**src/rtl/alu_pipe.sv**
```systemverilog
// Two-stage pipelined ALU: stage 1 captures operands/opcode, stage 2 computes and
// registers the result with its status flags behind a valid/ready output port.
module alu_pipe #(
  parameter int NBITS  = 8,
  parameter int COD_OP = 6
) (
  input  logic              clk,
  input  logic              reset,
  input  logic              i_valid,
  output logic              o_ready,
  input  logic [NBITS-1:0]  i_op_a,
  input  logic [NBITS-1:0]  i_op_b,
  input  logic [COD_OP-1:0] i_cod_op,
  output logic              o_valid,
  input  logic              i_ready,
  output logic [NBITS-1:0]  o_result,
  output logic              o_zero,
  output logic              o_negative,
  output logic              o_carry,
  output logic              o_overflow,
  output logic              o_invalid_op
);

  localparam int SHW = $clog2(NBITS);
  localparam int MSB = NBITS - 1;
  localparam logic [NBITS-1:0] MAX_SH = NBITS'(NBITS - 1);

  localparam logic [COD_OP-1:0] OP_ADD = COD_OP'(6'b100000);
  localparam logic [COD_OP-1:0] OP_SUB = COD_OP'(6'b100010);
  localparam logic [COD_OP-1:0] OP_AND = COD_OP'(6'b100100);
  localparam logic [COD_OP-1:0] OP_OR  = COD_OP'(6'b100101);
  localparam logic [COD_OP-1:0] OP_XOR = COD_OP'(6'b100110);
  localparam logic [COD_OP-1:0] OP_SRA = COD_OP'(6'b000011);
  localparam logic [COD_OP-1:0] OP_SRL = COD_OP'(6'b000010);
  localparam logic [COD_OP-1:0] OP_NOR = COD_OP'(6'b100111);

  // Handshake: a word moves across a port at a rising edge where valid & ready
  // are both high. A raised valid and its data hold until that edge. Each stage
  // advances when it is empty or its own content leaves in the same cycle, so
  // o_ready depends combinationally on i_ready (no bubbles under backpressure).
  logic              s1_valid;
  logic [NBITS-1:0]  s1_a;
  logic [NBITS-1:0]  s1_b;
  logic [COD_OP-1:0] s1_op;
  logic              adv2;

  assign adv2    = !o_valid || i_ready;
  assign o_ready = !s1_valid || adv2;

  always_ff @(posedge clk or posedge reset) begin
    if (reset) begin
      s1_valid <= 1'b0;
      s1_a     <= '0;
      s1_b     <= '0;
      s1_op    <= '0;
    end else if (o_ready) begin
      s1_valid <= i_valid;
      if (i_valid) begin
        s1_a  <= i_op_a;
        s1_b  <= i_op_b;
        s1_op <= i_cod_op;
      end
    end
  end

  // Arithmetic is done one bit wider so bit NBITS is the carry / borrow.
  logic [NBITS:0]          sum;
  logic [NBITS:0]          diff;
  logic signed [NBITS-1:0] sra_val;
  logic                    shift_big;

  assign sum       = {1'b0, s1_a} + {1'b0, s1_b};
  assign diff      = {1'b0, s1_a} - {1'b0, s1_b};
  assign shift_big = (s1_b > MAX_SH);
  assign sra_val   = $signed(s1_a) >>> s1_b[SHW-1:0];

  logic [NBITS-1:0] res;
  logic             carry;
  logic             ovf;
  logic             inv;

  always_comb begin
    res   = '0;
    carry = 1'b0;
    ovf   = 1'b0;
    inv   = 1'b0;
    case (s1_op)
      OP_ADD: begin
        res   = sum[NBITS-1:0];
        carry = sum[NBITS];
        ovf   = (s1_a[MSB] == s1_b[MSB]) && (sum[MSB] != s1_a[MSB]);
      end
      OP_SUB: begin
        res   = diff[NBITS-1:0];
        carry = diff[NBITS];
        ovf   = (s1_a[MSB] != s1_b[MSB]) && (diff[MSB] != s1_a[MSB]);
      end
      OP_AND: res = s1_a & s1_b;
      OP_OR:  res = s1_a | s1_b;
      OP_XOR: res = s1_a ^ s1_b;
      OP_NOR: res = ~(s1_a | s1_b);
      OP_SRL: res = shift_big ? '0 : (s1_a >> s1_b[SHW-1:0]);
      OP_SRA: res = shift_big ? {NBITS{s1_a[MSB]}} : sra_val;
      default: begin
        res = '1;
        inv = 1'b1;
      end
    endcase
  end

  // Result and flags load together, so they always describe one transaction.
  always_ff @(posedge clk or posedge reset) begin
    if (reset) begin
      o_valid      <= 1'b0;
      o_result     <= '0;
      o_zero       <= 1'b0;
      o_negative   <= 1'b0;
      o_carry      <= 1'b0;
      o_overflow   <= 1'b0;
      o_invalid_op <= 1'b0;
    end else if (adv2) begin
      o_valid      <= s1_valid;
      o_result     <= res;
      o_zero       <= (res == '0);
      o_negative   <= res[MSB];
      o_carry      <= carry;
      o_overflow   <= ovf;
      o_invalid_op <= inv;
    end
  end

endmodule

```
**config.mk**
```make
export PLATFORM = ihp-sg13g2
export DESIGN_NAME = alu_pipe
export DESIGN_NICKNAME = d
export VERILOG_FILES = /design/src/rtl/alu_pipe.sv
export SDC_FILE = /design/constraint.sdc
export NUM_CORES = 1
export LEC_CHECK = 0
export BUFFER_PORTS_ARGS = -buffer_cell sg13g2_buf_2
export CORE_ASPECT_RATIO = 1.2
export CORE_UTILIZATION = 50
export CTS_BUF_LIST = sg13g2_buf_8 sg13g2_buf_16
export CTS_CLUSTER_DIAMETER = 150
export CTS_CLUSTER_SIZE = 5
export DETAILED_ROUTE_END_ITERATION = 16
export PLACE_DENSITY = 0.8
export SETUP_SLACK_MARGIN = 0.5
export SYNTH_ARGS = -nofsm -noshare
export SYNTH_HDL_FRONTEND = slang
export SYNTH_SLANG_ARGS = --single-unit
```
**constraint.sdc**
```tcl
create_clock -name clk -period 2 [get_ports clk]
set_input_delay 0.6 -clock clk [delete_from_list [all_inputs] [get_ports clk]]
set_output_delay 0.6 -clock clk [all_outputs]
set_load 0.01 [all_outputs]
```
**ihp-sg13g2_excerpts/config.mk**
```make
# Excerpt of ihp-sg13g2/config.mk
# A value set with ?= is a default, which the design's own settings replace.
export DONT_USE_CELLS += \
sg13g2_lgcp_1 \
sg13g2_sighold \
sg13g2_slgcp_1 \
sg13g2_dfrbp_2
export MIN_ROUTING_LAYER    ?= Metal2
export MAX_ROUTING_LAYER    ?= Metal5
```
**ihp-sg13g2_excerpts/tech.lef**
```lef
# Excerpt of ihp-sg13g2/lef/sg13g2_tech.lef
LAYER Metal2
  TYPE ROUTING ;
  DIRECTION VERTICAL ;
  PITCH 0.48 ;
  WIDTH 0.20 ;
END Metal2
LAYER Metal3
  TYPE ROUTING ;
  DIRECTION HORIZONTAL ;
  PITCH 0.42 ;
  WIDTH 0.20 ;
END Metal3
LAYER Metal4
  TYPE ROUTING ;
  DIRECTION VERTICAL ;
  PITCH 0.48 ;
  WIDTH 0.20 ;
END Metal4
LAYER Metal5
  TYPE ROUTING ;
  DIRECTION HORIZONTAL ;
  PITCH 0.42 ;
  WIDTH 0.20 ;
END Metal5
# Excerpt of ihp-sg13g2/lef/sg13g2_stdcell.lef
SITE CoreSite
  CLASS CORE ;
  SIZE 0.48 BY 3.78 ;
END CoreSite
```
**ihp-sg13g2_excerpts/setRC.tcl**
```tcl
# Excerpt of ihp-sg13g2/setRC.tcl
# kohm/um and pF/um, for estimates until the routed wires are extracted.
set_layer_rc -layer Metal2 -resistance 2.53519E-03 -capacitance 1.69121E-04
set_layer_rc -layer Metal3 -resistance 1.54329E-03 -capacitance 1.82832E-04
set_layer_rc -layer Metal4 -resistance 6.31424E-04 -capacitance 1.66454E-04
set_layer_rc -layer Metal5 -resistance 6.84051E-04 -capacitance 8.57431E-05
set_wire_rc -signal -resistance 2.07259E-03 -capacitance 1.73072E-04
set_wire_rc -clock -resistance 2.48603E-03 -capacitance 1.44812E-04
```
**ihp-sg13g2_excerpts/cells.lib**
```liberty
/* Parts of the Liberty data used for synthesis and timing (excerpt, values as in the source). It
   holds, for a selection of cell families, the type with the most instances after synthesis of run
   1. It also covers part of the worst setup path after synthesis of run 1. Delay tables are given
   for some arcs of that path. Everything else is left out. */
/* ihp-sg13g2/lib/sg13g2_stdcell_typ_1p20V_25C.lib */
library (sg13g2_stdcell_typ_1p20V_25C) {
  delay_model : table_lookup;
  capacitive_load_unit (1,pf);
  leakage_power_unit : "1pW";
  time_unit : "1ns";
  voltage_unit : "1V";
  nom_temperature : 25;
  nom_voltage : 1.2;
  operating_conditions (sg13g2_stdcell_typ_1p20V_25C) {
    process : 1;
    temperature : 25;
    voltage : 1.2;
  }
  lu_table_template (TIMING_DELAY_7x7ds1) {
    variable_1 : input_net_transition;
    variable_2 : total_output_net_capacitance;
  }
  cell (sg13g2_buf_1) {
    area : 7.2576;
    pin (X) {
      direction : "output";
      function : "A";
      max_capacitance : 0.3;
      timing () {
        related_pin : "A";
        timing_sense : positive_unate;
        timing_type : combinational;
        cell_rise (TIMING_DELAY_7x7ds1) {
          index_1 ("0.0186, 0.0966, 0.174, 0.3294, 0.6408, 1.263, 2.5074");
          index_2 ("0.001, 0.0234, 0.039, 0.0648, 0.108, 0.18, 0.3");
          values ( \
            "0.0497009, 0.115315, 0.158891, 0.230819, 0.350969, 0.551218, 0.884669", \
            "0.0829743, 0.149228, 0.192875, 0.26469, 0.385024, 0.585176, 0.91895", \
            "0.103788, 0.170779, 0.214343, 0.286279, 0.406452, 0.606907, 0.940268", \
            "0.132908, 0.202704, 0.246186, 0.317797, 0.437829, 0.63809, 0.971759", \
            "0.172056, 0.249008, 0.292117, 0.363637, 0.483223, 0.683356, 1.01661", \
            "0.224761, 0.315172, 0.358203, 0.429152, 0.5489, 0.747993, 1.08054", \
            "0.295565, 0.406667, 0.45348, 0.525325, 0.64542, 0.845755, 1.1786" \
          );
        }
      }
    }
    pin (A) {
      direction : "input";
      capacitance : 0.00226339;
    }
  }
  cell (sg13g2_dfrbpq_1) {
    area : 48.9888;
    cell_leakage_power : 510.516;
    pin (Q) {
      direction : "output";
      function : "IQ";
      max_capacitance : 0.3;
    }
    pin (CLK) {
      direction : "input";
      capacitance : 0.00276968;
    }
    pin (D) {
      direction : "input";
      capacitance : 0.00141962;
    }
    pin (RESET_B) {
      direction : "input";
      capacitance : 0.00508666;
    }
    ff (IQ,IQN) {
      clear : "RESET_B'";
      clocked_on : "CLK";
      next_state : "D";
    }
  }
  cell (sg13g2_nand2_1) {
    area : 7.2576;
    cell_leakage_power : 81.2456;
    pin (Y) {
      direction : "output";
      function : "!(A*B)";
      max_capacitance : 0.3;
      timing () {
        related_pin : "B";
        timing_sense : negative_unate;
        timing_type : combinational;
        cell_fall (TIMING_DELAY_7x7ds1) {
          index_1 ("0.0186, 0.0966, 0.174, 0.3294, 0.6408, 1.263, 2.5074");
          index_2 ("0.001, 0.0234, 0.039, 0.0648, 0.108, 0.18, 0.3");
          values ( \
            "0.0350609, 0.128175, 0.191859, 0.297118, 0.473446, 0.766725, 1.25585", \
            "0.0596944, 0.16506, 0.229528, 0.335047, 0.5114, 0.805367, 1.2942", \
            "0.0739712, 0.196359, 0.264002, 0.370969, 0.547623, 0.84148, 1.33094", \
            "0.0923331, 0.247586, 0.323694, 0.43819, 0.618674, 0.913244, 1.40263", \
            "0.116725, 0.327295, 0.421046, 0.55329, 0.750662, 1.05624, 1.54838", \
            "0.151386, 0.445147, 0.56843, 0.735453, 0.970356, 1.31214, 1.83084", \
            "0.202186, 0.606791, 0.781096, 1.00635, 1.30755, 1.72415, 2.31785" \
          );
        }
      }
    }
    pin (A) {
      direction : "input";
      capacitance : 0.00288593;
    }
    pin (B) {
      direction : "input";
      capacitance : 0.00297812;
    }
  }
  cell (sg13g2_nor2_1) {
    area : 7.2576;
    cell_leakage_power : 82.9235;
    pin (Y) {
      direction : "output";
      function : "!(A+B)";
      max_capacitance : 0.3;
    }
    pin (A) {
      direction : "input";
      capacitance : 0.00304068;
    }
    pin (B) {
      direction : "input";
      capacitance : 0.00291906;
    }
  }
  cell (sg13g2_nor2b_1) {
    area : 9.072;
    pin (Y) {
      direction : "output";
      function : "!(A+!B_N)";
      max_capacitance : 0.3;
      timing () {
        related_pin : "A";
        timing_sense : negative_unate;
        timing_type : combinational;
        cell_rise (TIMING_DELAY_7x7ds1) {
          index_1 ("0.0186, 0.0966, 0.174, 0.3294, 0.6408, 1.263, 2.5074");
          index_2 ("0.001, 0.0234, 0.039, 0.0648, 0.108, 0.18, 0.3");
          values ( \
            "0.035322, 0.168088, 0.258256, 0.406608, 0.655046, 1.06863, 1.75833", \
            "0.0582541, 0.20336, 0.293643, 0.442558, 0.691437, 1.1055, 1.79641", \
            "0.0706163, 0.236802, 0.328509, 0.477004, 0.725775, 1.13966, 1.83025", \
            "0.0874777, 0.29499, 0.396034, 0.549591, 0.798989, 1.21307, 1.90281", \
            "0.110197, 0.382883, 0.507566, 0.682776, 0.945476, 1.363, 2.05223", \
            "0.139934, 0.503086, 0.664438, 0.88547, 1.19399, 1.64713, 2.34657", \
            "0.178388, 0.659803, 0.878622, 1.17002, 1.56731, 2.11396, 2.89765" \
          );
        }
      }
    }
    pin (A) {
      direction : "input";
      capacitance : 0.00292348;
    }
    pin (B_N) {
      direction : "input";
      capacitance : 0.00226593;
    }
  }
  cell (sg13g2_o21ai_1) {
    area : 9.072;
    cell_leakage_power : 126.64;
    pin (Y) {
      direction : "output";
      function : "!((A1+A2)*B1)";
      max_capacitance : 0.3;
    }
    pin (A1) {
      direction : "input";
      capacitance : 0.00337155;
    }
    pin (A2) {
      direction : "input";
      capacitance : 0.0033406;
    }
    pin (B1) {
      direction : "input";
      capacitance : 0.00320963;
    }
  }
}
```
* Yosys cells after proc, flatten, opt, wreduce, memory -nomap -nowiden
Index checks and enable logic that the tools add are counted.
** Operators by class
- Shifts and indexed selects :: 2
- $lt $le $gt $ge :: 1
- Reduce and logical (&&, ||, !) cells :: 9
- Equal/unequal tests :: 12
- $add $sub $neg :: 2
- Bitwise logic cells :: 4
- Mux-type cells :: 6
** Operators by type and width (count)
- 8-bit one-hot mux with 8 select lines :: 1
- 6-bit equality test, second input constant :: 6
- 8-bit two-way mux :: 2
- 6-bit by 2-bit equality test with 1-bit output, second input constant :: 2
- 8-bit by 8-bit adder with 9-bit output :: 1
- 8-bit by 8-bit subtractor with 9-bit output :: 1
- 8-bit bitwise AND :: 1
- 8-bit by 3-bit greater-than comparator with 1-bit output, second input constant :: 1
- 8-bit zero test :: 1
- 8-bit inverter :: 1
- 8-bit bitwise OR :: 1
- 8-bit OR reduction :: 1
- 8-bit by 3-bit >> shifter with 8-bit output :: 1
- 8-bit by 3-bit >>> shifter with 8-bit output :: 1
- 8-bit bitwise XOR :: 1
- 1-bit one-hot mux with 2 select lines :: 2
- 1-bit != test :: 3
- 1-bit logical AND :: 2
- 1-bit zero test :: 2
- 1-bit logical OR :: 2
- 2-bit AND reduction :: 1
- 1-bit equality test :: 1
- 1-bit two-way mux :: 1
** Word-level totals
- Bits in registers :: 37
- Output and inout bits :: 15
- Word-level logic and storage cells :: 47
- Input bits :: 26

* Longest topological paths before layout
Gate-level depths: netlist of run 1.
- Depth after elaboration :: 4
- Depth in mapped cells :: 11
- Gate-level depth less buffers :: 9

* Least setup slack after synthesis of run 1
No wires, ideal clock.
- Kind :: in2reg
- Start point :: in i_ready
- End point :: reg s1_b[0]
- Library setup time :: 123 ps
- Buffers on the path :: 1
- Data required time :: 1877 ps
- Arrival time :: 1442 ps
- Cell stages on the path :: 5
- Path slack :: 435 ps
- Cell sequence :: nor2b_1 > nand2_1 > nand2_1 > buf_1 > mux2_1
** On the way
- Cells in the longest elaborated chain, start to end :: 3
** RTL lines
- start, declared :: line 15 : input logic i_ready,
- 1-bit logical OR :: line 47 : assign adv2 = !o_valid || i_ready;
- 1-bit logical OR :: line 48 : assign o_ready = !s1_valid || adv2;
- net o_ready :: line 10 : output logic o_ready,
- 2-bit AND reduction (no line)
- end signal, assigned :: line 60 : s1_b <= i_op_b;
- end, declared :: line 43 : logic [NBITS-1:0] s1_b;
The timed path passes the listed nets, and every way through them passes these cells.
A chain may end at the register's enable or synchronous reset.

* Worst setup path after layout of run 1
- Start point :: reg s1_b[1]
- End point :: reg o_zero
** On the way
- Cells in the longest elaborated chain, start to end :: 4
- Elaborated cells between the ends (all ways) :: 13
- Those cells by class :: add/sub: 2; order compare: 1; shift: 2; mux: 3; bitwise: 4; reduce/logical: 1
** RTL lines
- 8-bit by 3-bit greater-than comparator with 1-bit output, or another cell as far along :: line 74 : assign shift_big = (s1_b > MAX_SH);
- 8-bit two-way mux, or another cell as far along :: line 103 : OP_SRA: res = shift_big ? {NBITS{s1_a[MSB]}} : sra_val;
- 8-bit one-hot mux with 8 select lines (*) :: line 87 : case (s1_op)
- 8-bit zero test (*) :: line 124 : o_zero <= (res == '0);
- end signal, assigned :: line 124
- end, declared :: line 17 : output logic o_zero,
Mark *: on every way between the ends. The rest lies on a longest branch, timed or not.

* Use of the excerpt's cells after synthesis of run 1
** Cells by type
- o21ai_1 :: count 39, area of all instances 353.8 um^2
- dfrbpq_1 :: count 36, area of all instances 1763.6 um^2
- nor2_1 :: count 36, area of all instances 261.3 um^2
- nand2_1 :: count 33, area of all instances 239.5 um^2
- buf_1 :: count 25, area of all instances 181.4 um^2
- nor2b_1 :: count 14, area of all instances 127.0 um^2
- other types (30) :: count 205, area of all instances 2574.4 um^2
- total :: count 388, area of all instances 5501.0 um^2

* Cell delays on the worst setup path before layout of run 1
No wires, ideal clock.
** Launch
- Kind :: in2reg
- Input arrival :: 0.6000 ns
** Arc by arc
- nor2b_1 :: pins A -> Y, transitions fall -> rise, slew at the input 0.0000 ns, fanout 7, load capacitance 0.0214 pF, cell delay 0.1482 ns
- nand2_1 :: pins B -> Y, transitions rise -> fall, slew at the input 0.1917 ns, fanout 3, load capacitance 0.0158 pF, cell delay 0.1592 ns
- nand2_1 :: pins B -> Y, transitions fall -> rise, slew at the input 0.1176 ns, fanout 4, load capacitance 0.0148 pF, cell delay 0.1094 ns
- buf_1 :: pins A -> X, transitions rise -> rise, slew at the input 0.0885 ns, fanout 10, load capacitance 0.0510 pF, cell delay 0.2226 ns
- mux2_1 :: pins S -> X, transitions rise -> fall, slew at the input 0.2150 ns, fanout 1, load capacitance 0.0014 pF, cell delay 0.2026 ns
** At the end point
- Arrival time :: 1.4420 ns
- Data required time :: 1.8772 ns
- Path slack :: 0.4352 ns

==> key figures, run 1 <==
Placed design
  • Dpl hpwl: 9.127 mm
  • I/O Buffers: 40
  • RD Place Congestion: 0.4648

Timing
  • RSZ-0062 raised after global routing: yes
  • Slew headroom: 87.03%
  • Clock period minus worst slack: 1.686 ns
  • Setup TNS: 0 ns
  • Clk_skew: 0.003477 ns
  • Hold Fails Final Rpt: 0
  • Tcrit/Tclk final: 84.32%
  • Max Slew Vio Count: 0
  • Max Fclk: 0.5930 GHz
  • Max-fanout violation count: 0
  • Worst slew pin tran: 0.3252 ns
  • Final setup fails: 0
  • Hold_ws: 0.2768 ns

Cells and area
  • Fraction of layout cells with a size suffix above 1: 19.50%
  • Diodes inserted: 0
  • Total of fill cells in the finished design: 587
  • Register Area: 1774 sq um
  • Multi-input gate area: 3362 sq um
  • Layout Nets: 501
  • Area Overhead vs Synth: 16.72%

Floorplan
  • Die X: 130.8 um
  • I/O pin cnt: 41
  • Die area: 19600 sq um
  • Site Rows: 30
  • Starting Density: 51.04%
  • Tap Count: 0
  • Die Ht: 149.9 um
  • Core ar.: 10780 sq um

CTS
  • TritonCTS buffer count: 9
  • Clk buf depth: 2
  • # clock sinks: 36
  • Worst skew pair latency: 0.17 ns
  • Htree depth: 3
  • CTS Root Cell: buf_8
  • CTS clk-pin slew, worst paths: 0.03 ns
  • Post-CTS Hold Buffers: 0
  • CTS tree: done

Route
  • TritonRoute pass-1 iters: 4
  • Starting DRT DRC Count: 284
  • Overall routed net length: 11.97 mm
  • DRC Markers: 0
  • Antenna-violating nets left: 0
  • Post-DR wirelength/cell: 25.09 um
  • DR vias: 3157
  • Vias per inst: 6.618

Run
  • # Max-Cap Violations: 0

Yosys
  • Syn_nets: 414
  • Synth Instances: 388
  • Syn_area_per_cell: 14.18 sq um
  • Post-synthesis register bit count: 36
  • Library cells used by synthesis: 36
  • Yosys Warn Count: 1
  • Post-Syn Area: 5501 sq um
  • Top FF cell, synth: dfrbpq_1
  • Register area share after synthesis: 32.06%

Global routing
  • Most used routing layer: Metal2
  • Gr usage total: 8.359%
  • Routing usage on Metal2: 24.76%
  • Number of global-route vias before repair: 2921
  • First-pass GRT wire length: 18.55 mm
  • Metal4 Use GR: 0.8711%
  • Initial antenna violation count: 0
  • GRT Metal3 Usage: 10.18%
  • Gr ovfl total: 0
  • Largest net degree at the start of global routing: 9

Hold path
  • Hold Crit Class: reg -> reg
  • Hold Path Origin: o_zero

Power
  • Final Power: 0.002481 W
  • Leakage power: 311.1 nW
  • Max VDD drop: 6.239 mV
  • Pwr/cell area: 386.4 nW/um^2

Worst setup path
  • CP Launch Point: s1_b[1]
  • CP required: 2.04 ns
  • Crit path max fanout: 7
  • CP Capture Type: flop
  • Reg2reg start: s1_b[1]
  • Worst EP arrival: 1.73 ns
  • Type of origin of the critical path: flop
  • CP Class: reg -> reg

Run status
  • Status: finished, final reports clean
power breakdown:
part | switching (W) | internal [W] | total [W]
logic | 0.000445 | 0.000363 | 0.000808
clock network | 0.000199 | 0.000336 | 0.000535
registers | 0.0000708 | 0.00107 | 0.00114
total | 0.000715 | 0.00177 | 0.00248
critical path, cell delays in order, from the launching register on:
cell and delay, ns:
dfrbpq_2 0.21, nand2b_2 0.13, a221oi_1 0.15, buf_2 0.13, o21ai_1 0.12, buf_1 0.11, buf_1 0.07, and2_1 0.07
a221oi_1 0.14, a21oi_1 0.09, nor3_2 0.12, nand4_1 0.13, o21ai_1 0.10
state kept, by name, indices dropped and copies added (netlist names):
name,flops
o_overflow,1
o_zero,1
s1_valid,1
s1_b,8
o_valid,1
s1_op,6
o_carry,1
o_invalid_op,1
o_result,8
s1_a,8
synth_stat cells, types with 2 or more instances:
cell       n  area (sq um)
nor2b_2    2         25.40
nand2_1   33         239.5
a221oi_1  18         261.3
nand2b_1  14         127.0
nand3_1   14         127.0
nor4_2     4         87.09
nor2b_1   14         127.0
nor4_1     4         43.55
and2_1     9         81.65
buf_2      8         72.58
dfrbpq_1  36          1764
nor3_1     6         54.43
or2_1      8         72.58
and3_1     5         63.50
o21ai_1   39         353.8
mux2_1    27         489.9
a22oi_1    7         75.94
a21o_1     4         50.80
a21oi_1   26         235.9
nand4_1    9         97.98
and4_1     2         29.03
buf_8      3         70.76
mux4_1     4         152.4
nor2_1    36         261.3
xor2_1     4         58.06
xnor2_1    6         87.09
buf_1     25         181.4
inv_1     13         70.76
timing repair:
action                                  4_1_cts  5_1_grt
gates cloned                                  0        0
pin swaps                                    13       18
hold endpoints to repair                      0        0
setup buffers                                17       12
endpoints found under the setup margin       17       20
resized for setup                            18       14
worst paths after layout:
check / to / slack [ns] / cells past startpoint
worst max-delay path: o_zero / 0.31 / 12
worst min-delay path: o_zero / 0.28 / 2
max in group asynchronous: o_zero / 0.88 / 3
min in group asynchronous: s1_op[5] / 0.81 / 2
worst max register to register: o_zero / 0.31 / 12
worst min register to register: o_zero / 0.28 / 2
layout by cell type, fill, tap and decap left out, drive strengths merged:
| cell type | count |
|---|---|
| a22oi | 7 |
| buf | 123 |
| nand3b | 1 |
| or2 | 8 |
| xnor2 | 6 |
| nand3 | 14 |
| o21ai | 39 |
| and3 | 5 |
| inv | 17 |
| a21oi | 27 |
| nor3 | 6 |
| nand2 | 34 |
| dfrbpq | 36 |
| mux4 | 4 |
| and2 | 9 |
| nor4 | 8 |
| and4 | 2 |
| a21o | 4 |
| xor2 | 4 |
| or3 | 1 |
| nand4 | 9 |
| mux2 | 27 |
| nor2b | 16 |
| nor2 | 36 |
| nand2b | 15 |
| or4 | 1 |
| a221oi | 18 |
cells by family (layout without fill, tap and decap cells):
group | Yosys count | after routing | share of synthesized area [%]
XOR/XNOR | 10 | 10 | 2.639
flip-flops | 36 | 36 | 32.06
multiplexers | 31 | 31 | 11.68
AO/OA/AOI/OAI | 95 | 95 | 18.04
AND/OR/NAND/NOR | 165 | 165 | 27.31
buffers and inverters | 51 | 140 | 8.279
area by class of cell:
class | instances | share of cell area, %
flip-flops and latches | 36 | 27.63
repair buffers | 114 | 15.26
clock buffers | 9 | 3.306
inverters | 13 | 1.102
multi-input cells | 301 | 52.36
clock inverters | 4 | 0.3391
stage by stage:
stage	cells	utilization (%)	cell area [sq um]	setup slack [ns]
floorplan	388	-	5505	0.4410
global placement	435	53.94	5813	0.2601
detailed placement	435	53.94	5813	0.2196
CTS	465	57.86	6236	0.3741
global route	477	59.58	6421	0.1782
finish	477	59.58	6421	0.3136
metal layers:
metal,wire length (um),up-vias,part of all wire (%)
Metal1,-,1584,-
Metal2,6644,1420,56
Metal3,4269,150,36
Metal4,1020,3,8.5
Metal5,35,-,0.29
(Power assumes the default switching activity.)
==> run 2: changes to the inputs <==
==> constraint.sdc (replaced) <==
create_clock -name clk -period 1.7 [get_ports clk]
set_input_delay 0.51 -clock clk [delete_from_list [all_inputs] [get_ports clk]]
set_output_delay 0.51 -clock clk [all_outputs]
set_load 0.01 [all_outputs]
==> run 2 against run 1 <==
- the run now ends with setup timing unresolved
- core utilization increased by 4.2 points
- final area is 7.1% higher
- wire length up 6.2%
- maximum frequency decreased by 9.7%
- clock skew is 0.0026 ns higher
- power is 23% higher
- combinational power increased by 34%
- sequential share of layout area shrank 1.8 points
- hold slack improved by 0.014 ns
- first-iteration DRC count grew 8.1%
- sequential cell count is the same
- clock power up 19%
- critical endpoint unchanged
- largest power group unchanged
==> key figures, run 2 (synthesis results as in run 1) <==
Run
  • # Max-Cap Violations: 0

Run status
  • Status: finished, violations left
  • Failing checks: setup timing

Worst setup path
  • Worst EP arrival: 1.91 ns
  • CP Capture Type: flop
  • Reg-to-reg slack, setup: -0.17 ns
  • CP Class: reg -> reg
  • Type of origin of the critical path: flop
  • Crit path max fanout: 4
  • CP required: 1.74 ns

Floorplan
  • Die area: 19600 sq um
  • Die Ht: 149.9 um
  • Tap Count: 0
  • Starting Density: 51.04%
  • Site Rows: 30
  • Core ar.: 10780 sq um
  • Die X: 130.8 um
  • I/O pin cnt: 41

CTS
  • TritonCTS buffer count: 9
  • # clock sinks: 36
  • CTS tree: done
  • Worst skew pair latency: 0.18 ns
  • Htree depth: 3
  • CTS Root Cell: buf_8
  • CTS clk-pin slew, worst paths: 0.03 ns
  • Clk buf depth: 2

Global routing
  • Gr usage total: 9.013%
  • Initial antenna violation count: 0
  • Number of global-route vias before repair: 3187
  • First-pass GRT wire length: 19.96 mm
  • Largest net degree at the start of global routing: 9
  • Gr ovfl total: 0

Timing
  • Clk_skew: 0.006051 ns
  • Clock period minus worst slack: 1.868 ns
  • Slew headroom: 86.83%
  • Max-fanout violation count: 0
  • Setup TNS: -0.4475 ns
  • Final worst setup slack: -0.1677 ns
  • Final setup fails: 4
  • Max Fclk: 0.5354 GHz
  • Hold Fails Final Rpt: 0
  • Worst slew pin tran: 0.3302 ns
  • Tcrit/Tclk final: 109.9%
  • RSZ-0062 raised after global routing: yes
  • Max Slew Vio Count: 0
  • Hold_ws: 0.2912 ns

Route
  • Metal4 routed WL: 1.169 mm
  • Post-route Metal2 wirelength: 6.805 mm
  • Antenna-violating nets left: 0
  • DRC Markers: 0
  • TritonRoute pass-1 iters: 5
  • Post-DR wirelength/cell: 24.25 um
  • DR vias: 3436
  • Overall routed net length: 12.71 mm
  • DR top layer: Metal5
  • Starting DRT DRC Count: 307
  • Routed wl Metal3: 4.673 mm
  • Vias per inst: 6.557

Power
  • Leakage power: 284.9 nW
  • Pwr/cell area: 442.1 nW/um^2
  • Max VDD drop: 5.858 mV
  • Final Power: 0.003040 W

Placed design
  • I/O Buffers: 40
  • Dpl hpwl: 9.096 mm
  • RD Place Congestion: 0.4774
  • DP Worst Slack: -0.02276 ns

Cells and area
  • Diodes inserted: 0
  • Layout Nets: 548
  • Register Area: 1778 sq um
  • Regs by FF count: o_result (8), s1_a (8), s1_b (8)
  • Fraction of layout cells with a size suffix above 1: 22.71%
  • Area Overhead vs Synth: 25.00%
  • Total of fill cells in the finished design: 572
  • Multi-input gate area: 3418 sq um
  • Most common cell after layout, fill and taps aside: buf_1
  • Most frequent cells in the layout: 96 x buf_1, 58 x buf_2, 39 x o21ai_1

Hold path
  • Hold Crit Class: reg -> reg
-- run 2: per-stage QoR --
stage / std cells / utilization [%] / area, sq um
after floorplan: 388 / - / 5603
after global placement: 454 / 55.82 / 6017
after detailed placement: 454 / 55.82 / 6017
after CTS: 505 / 61.62 / 6641
after global routing: 524 / 63.80 / 6877
final: 524 / 63.80 / 6877
-- run 2: cell type report --
cell class	count	area share (%)
flip-flops and latches	36	25.86
clock buffers	9	3.087
clock inverters	4	0.3166
multi-input cells	301	49.71
inverters	13	1.055
repair buffers	161	19.97
-- run 2: path summary, 6_finish.rpt --
path | start | end | cells after the start
min in group asynchronous | reset | s1_op[0] | 2
max in group asynchronous | reset | s1_b[3] | 3
worst max register to register | s1_a[1] | o_zero | 13
worst min register to register | o_result[2] | o_result[2] | 2
worst min-delay path | o_result[2] | o_result[2] | 2
worst max-delay path | s1_a[1] | o_zero | 13
-- run 2: layer usage --
metal,GRT usage (%),up-vias
Metal1,-,1682
Metal2,25.91,1555
Metal3,11.59,193
Metal4,0.8711,6
Metal5,0,-
-- run 2: what timing repair did --
| action | 4_1_cts | 5_1_grt |
|---|---|---|
| endpoints found under the setup margin | 29 | 21 |
| gates cloned | 0 | 0 |
| resized for setup | 28 | 23 |
| hold buffers | 0 | 0 |
| setup buffers | 38 | 19 |
| pin swaps | 28 | 28 |
-- run 2: critical path: stages, from the launching register on --
cell and delay (ns):
dfrbpq_2 0.18, buf_2 0.09, buf_1 0.08, nor2b_2 0.07, a221oi_1 0.05, buf_2 0.12, o21ai_1 0.20, buf_1 0.14
nand3_1 0.09, a21oi_2 0.09, mux2_1 0.18, a221oi_1 0.17, nand4_1 0.16, o21ai_1 0.12
-- run 2: where the power goes --
| part | internal (W) | switching, W |
|---|---|---|
| Combinational | 0.000500 | 0.000575 |
| Clock | 0.000395 | 0.000239 |
| Sequential | 0.00126 | 0.0000737 |
| Total | 0.00215 | 0.000888 |
==> run 3: changes to the inputs <==
--- a/config.mk
+++ b/config.mk
@@ -8,7 +8,7 @@
 export BUFFER_PORTS_ARGS = -buffer_cell sg13g2_buf_2
 export CORE_ASPECT_RATIO = 1.2
 export CORE_UTILIZATION = 50
-export CTS_BUF_LIST = sg13g2_buf_8 sg13g2_buf_16
+export CTS_BUF_LIST = sg13g2_buf_4
 export CTS_CLUSTER_DIAMETER = 150
 export CTS_CLUSTER_SIZE = 5
 export DETAILED_ROUTE_END_ITERATION = 16
==> constraint.sdc (replaced) <==
create_clock -name clk -period 2.3 [get_ports clk]
set_input_delay 0.69 -clock clk [delete_from_list [all_inputs] [get_ports clk]]
set_output_delay 0.69 -clock clk [all_outputs]
set_load 0.01 [all_outputs]
==> run 3 against run 2 <==
- power decreased by 35%
- maximum frequency grew 7.1%
- largest power group unchanged
- the flow now finishes without violations
- non-clock buffer count down 60
==> key figures, run 3 (synthesis results as in run 1) <==
Timing
  • Tcrit/Tclk final: 75.81%
  • Clock period minus worst slack: 1.744 ns
  • Max Fclk: 0.5735 GHz
  • Hold Fails Final Rpt: 0
  • Slew headroom: 87.55%
  • Hold_ws: 0.2864 ns
  • RSZ-0062 raised after global routing: yes
  • Max-fanout violation count: 0
  • Clk_skew: 0.006007 ns
  • Setup TNS: 0 ns
  • Worst slew pin tran: 0.3122 ns
  • Max Slew Vio Count: 0
  • Final setup fails: 0
  • Final worst setup slack: 0.5563 ns

Cells and area
  • Layout Nets: 488
  • Register Area: 1773 sq um
  • Diodes inserted: 0
  • Most frequent cells in the layout: 49 x buf_1, 48 x buf_2, 39 x o21ai_1
  • Non-Filler Instances: 464
  • Regs by FF count: o_result (8), s1_a (8), s1_b (8)
  • Total of fill cells in the finished design: 623
  • Most common cell after layout, fill and taps aside: buf_1
  • Multi-input gate area: 3331 sq um
  • Area Overhead vs Synth: 12.76%
  • Fraction of layout cells with a size suffix above 1: 17.89%
  • Final Cell Area: 6203 sq um

Route
  • DRC Markers: 0
  • Routed wl Metal3: 4.072 mm
  • Post-DR wirelength/cell: 24.71 um
  • Starting DRT DRC Count: 334
  • Metal4 routed WL: 1.131 mm
  • Vias per inst: 6.672
  • Overall routed net length: 11.46 mm
  • DR vias: 3096
  • TritonRoute pass-1 iters: 4
  • Post-route Metal2 wirelength: 6.233 mm
  • Antenna-violating nets left: 0

Worst setup path
  • CP Class: reg -> reg
  • Cell Chain, Critical Path: buf_8 -> buf_2 -> buf_1 -> nor2b_1 -> a21oi_1 -> a221oi_1 -> and3_1 -> a221oi_1 -> and4_1 -> and4_1 -> nand4_1 -> o21ai_1
  • Type of origin of the critical path: flop
  • CP Capture Type: flop
  • Reg2Reg Depth: 12
  • Reg2reg start: s1_b[1]
  • Worst EP arrival: 1.84 ns
  • Largest delay share family, worst path: simple AND/OR/NAND/NOR gates
  • Reg-to-Reg End: o_zero
  • Crit path max fanout: 6
  • Slowest cell on crit path: and4_1
  • Reg-to-reg slack, setup: 0.56 ns
  • Bufs and invs on worst path: 3
  • CP required: 2.40 ns
  • Max incr delay on CP: 0.23 ns

Placed design
  • RD Place Congestion: 0.4845
  • DP Worst Slack: 0.4250 ns
  • Placed cells: 436
  • Dpl hpwl: 8.899 mm
  • I/O Buffers: 40
  • Placed cell areas: 5848 sq um

Global routing
  • Gr ovfl total: 0
  • Gr usage total: 8.213%
  • Initial antenna violation count: 0
  • Largest net degree at the start of global routing: 9
  • First-pass GRT wire length: 18.24 mm
  • Number of global-route vias before repair: 2982

Power
  • Comb pwr share: 34.9%
  • Leakage power: 314.1 nW
  • Max VDD drop: 3.992 mV
  • Switching Share: 29.73%
  • Seq pwr share: 49.7%
  • Switch Pwr: 0.0005853 W
  • Int Power: 0.001383 W
  • Clock share of power: 15.3%
  • Pwr/cell area: 317.4 nW/um^2

Floorplan
  • Die X: 130.8 um
  • I/O pin cnt: 41
  • Starting Density: 51.04%
  • Die area: 19600 sq um
  • Die Ht: 149.9 um
  • Tap Count: 0
  • Core ar.: 10780 sq um
  • Site Rows: 30

CTS
  • TritonCTS buffer count: 9
  • CTS Root Cell: buf_4
  • # clock sinks: 36
  • Htree depth: 3
  • CTS tree: done
  • CTS clk-pin slew, worst paths: 0.04 ns
  • Worst skew pair latency: 0.23 ns
  • Clk buf depth: 2

Run
  • # Max-Cap Violations: 0

Hold path
  • Worst hold path depth: 1
  • Hold Crit Class: reg -> reg
  • Min-Delay Endpoint: o_valid
  • Hold Path Origin: s1_valid

Run status
  • Status: finished, final reports clean
-- run 3: how the worst max path moves through the flow --
stage             from       to  slack [ns]  depth (start not counted)
2_1_floorplan  i_ready  o_ready        0.61                          2
3_3_place_gp   i_ready   o_zero        0.42                          9
3_5_place_dp   i_ready   o_zero        0.42                          9
4_1_cts        s1_a[1]   o_zero        0.51                         11
5_1_grt        s1_a[1]   o_zero        0.40                         11
6_report       s1_b[1]   o_zero        0.56                         12
-- run 3: power groups by stage --
stage                     Clock, W  Sequential [W]  Combinational (W)
after global routing      0.000342        0.000989           0.000756
final                     0.000302        0.000980           0.000687
after global placement           0        0.000983           0.000615
after detailed placement         0        0.000986           0.000634
after CTS                 0.000315        0.000977           0.000646
after floorplan                  0        0.000958           0.000526
-- run 3: worst reg2reg max path: cells and delay by family (launching register included) --
kind                   cells  stage delay [ns]
AOI/OAI and AO/OA          4             0.37
DFF                        1             0.22
and+or+nand+nor            5             0.72
buffers and inverters      3             0.31
-- run 3: cell type report --
type | count | share of cell area [%]
sequential | 36 | 28.58
inverter | 13 | 1.141
multi-input combinational | 301 | 53.70
clock inverter | 4 | 0.3510
timing repair buffer | 101 | 14.13
clock buffer | 9 | 2.106
-- run 3: per-layer routing --
metal	track usage, %	share of wire [%]
Metal2	24.42	54
Metal3	9.945	36
Metal4	0.8462	9.9
Metal5	0	0.23
-- run 3: what timing repair did --
| item | 4_1_cts | 5_1_grt |
|---|---|---|
| hold buffers | 0 | 0 |
| setup buffers | 4 | 11 |
| gates resized for setup | 1 | 20 |
| pin swaps | 5 | 14 |
| setup endpoints to repair | 4 | 4 |
-- run 3: through the flow --
stage               total power [W]  util (%)
CTS                        0.001938     56.01
floorplan                  0.001484         -
global placement           0.001598     54.26
detailed placement         0.001619     54.26
global route               0.002087     57.56
finish                     0.001969     57.56
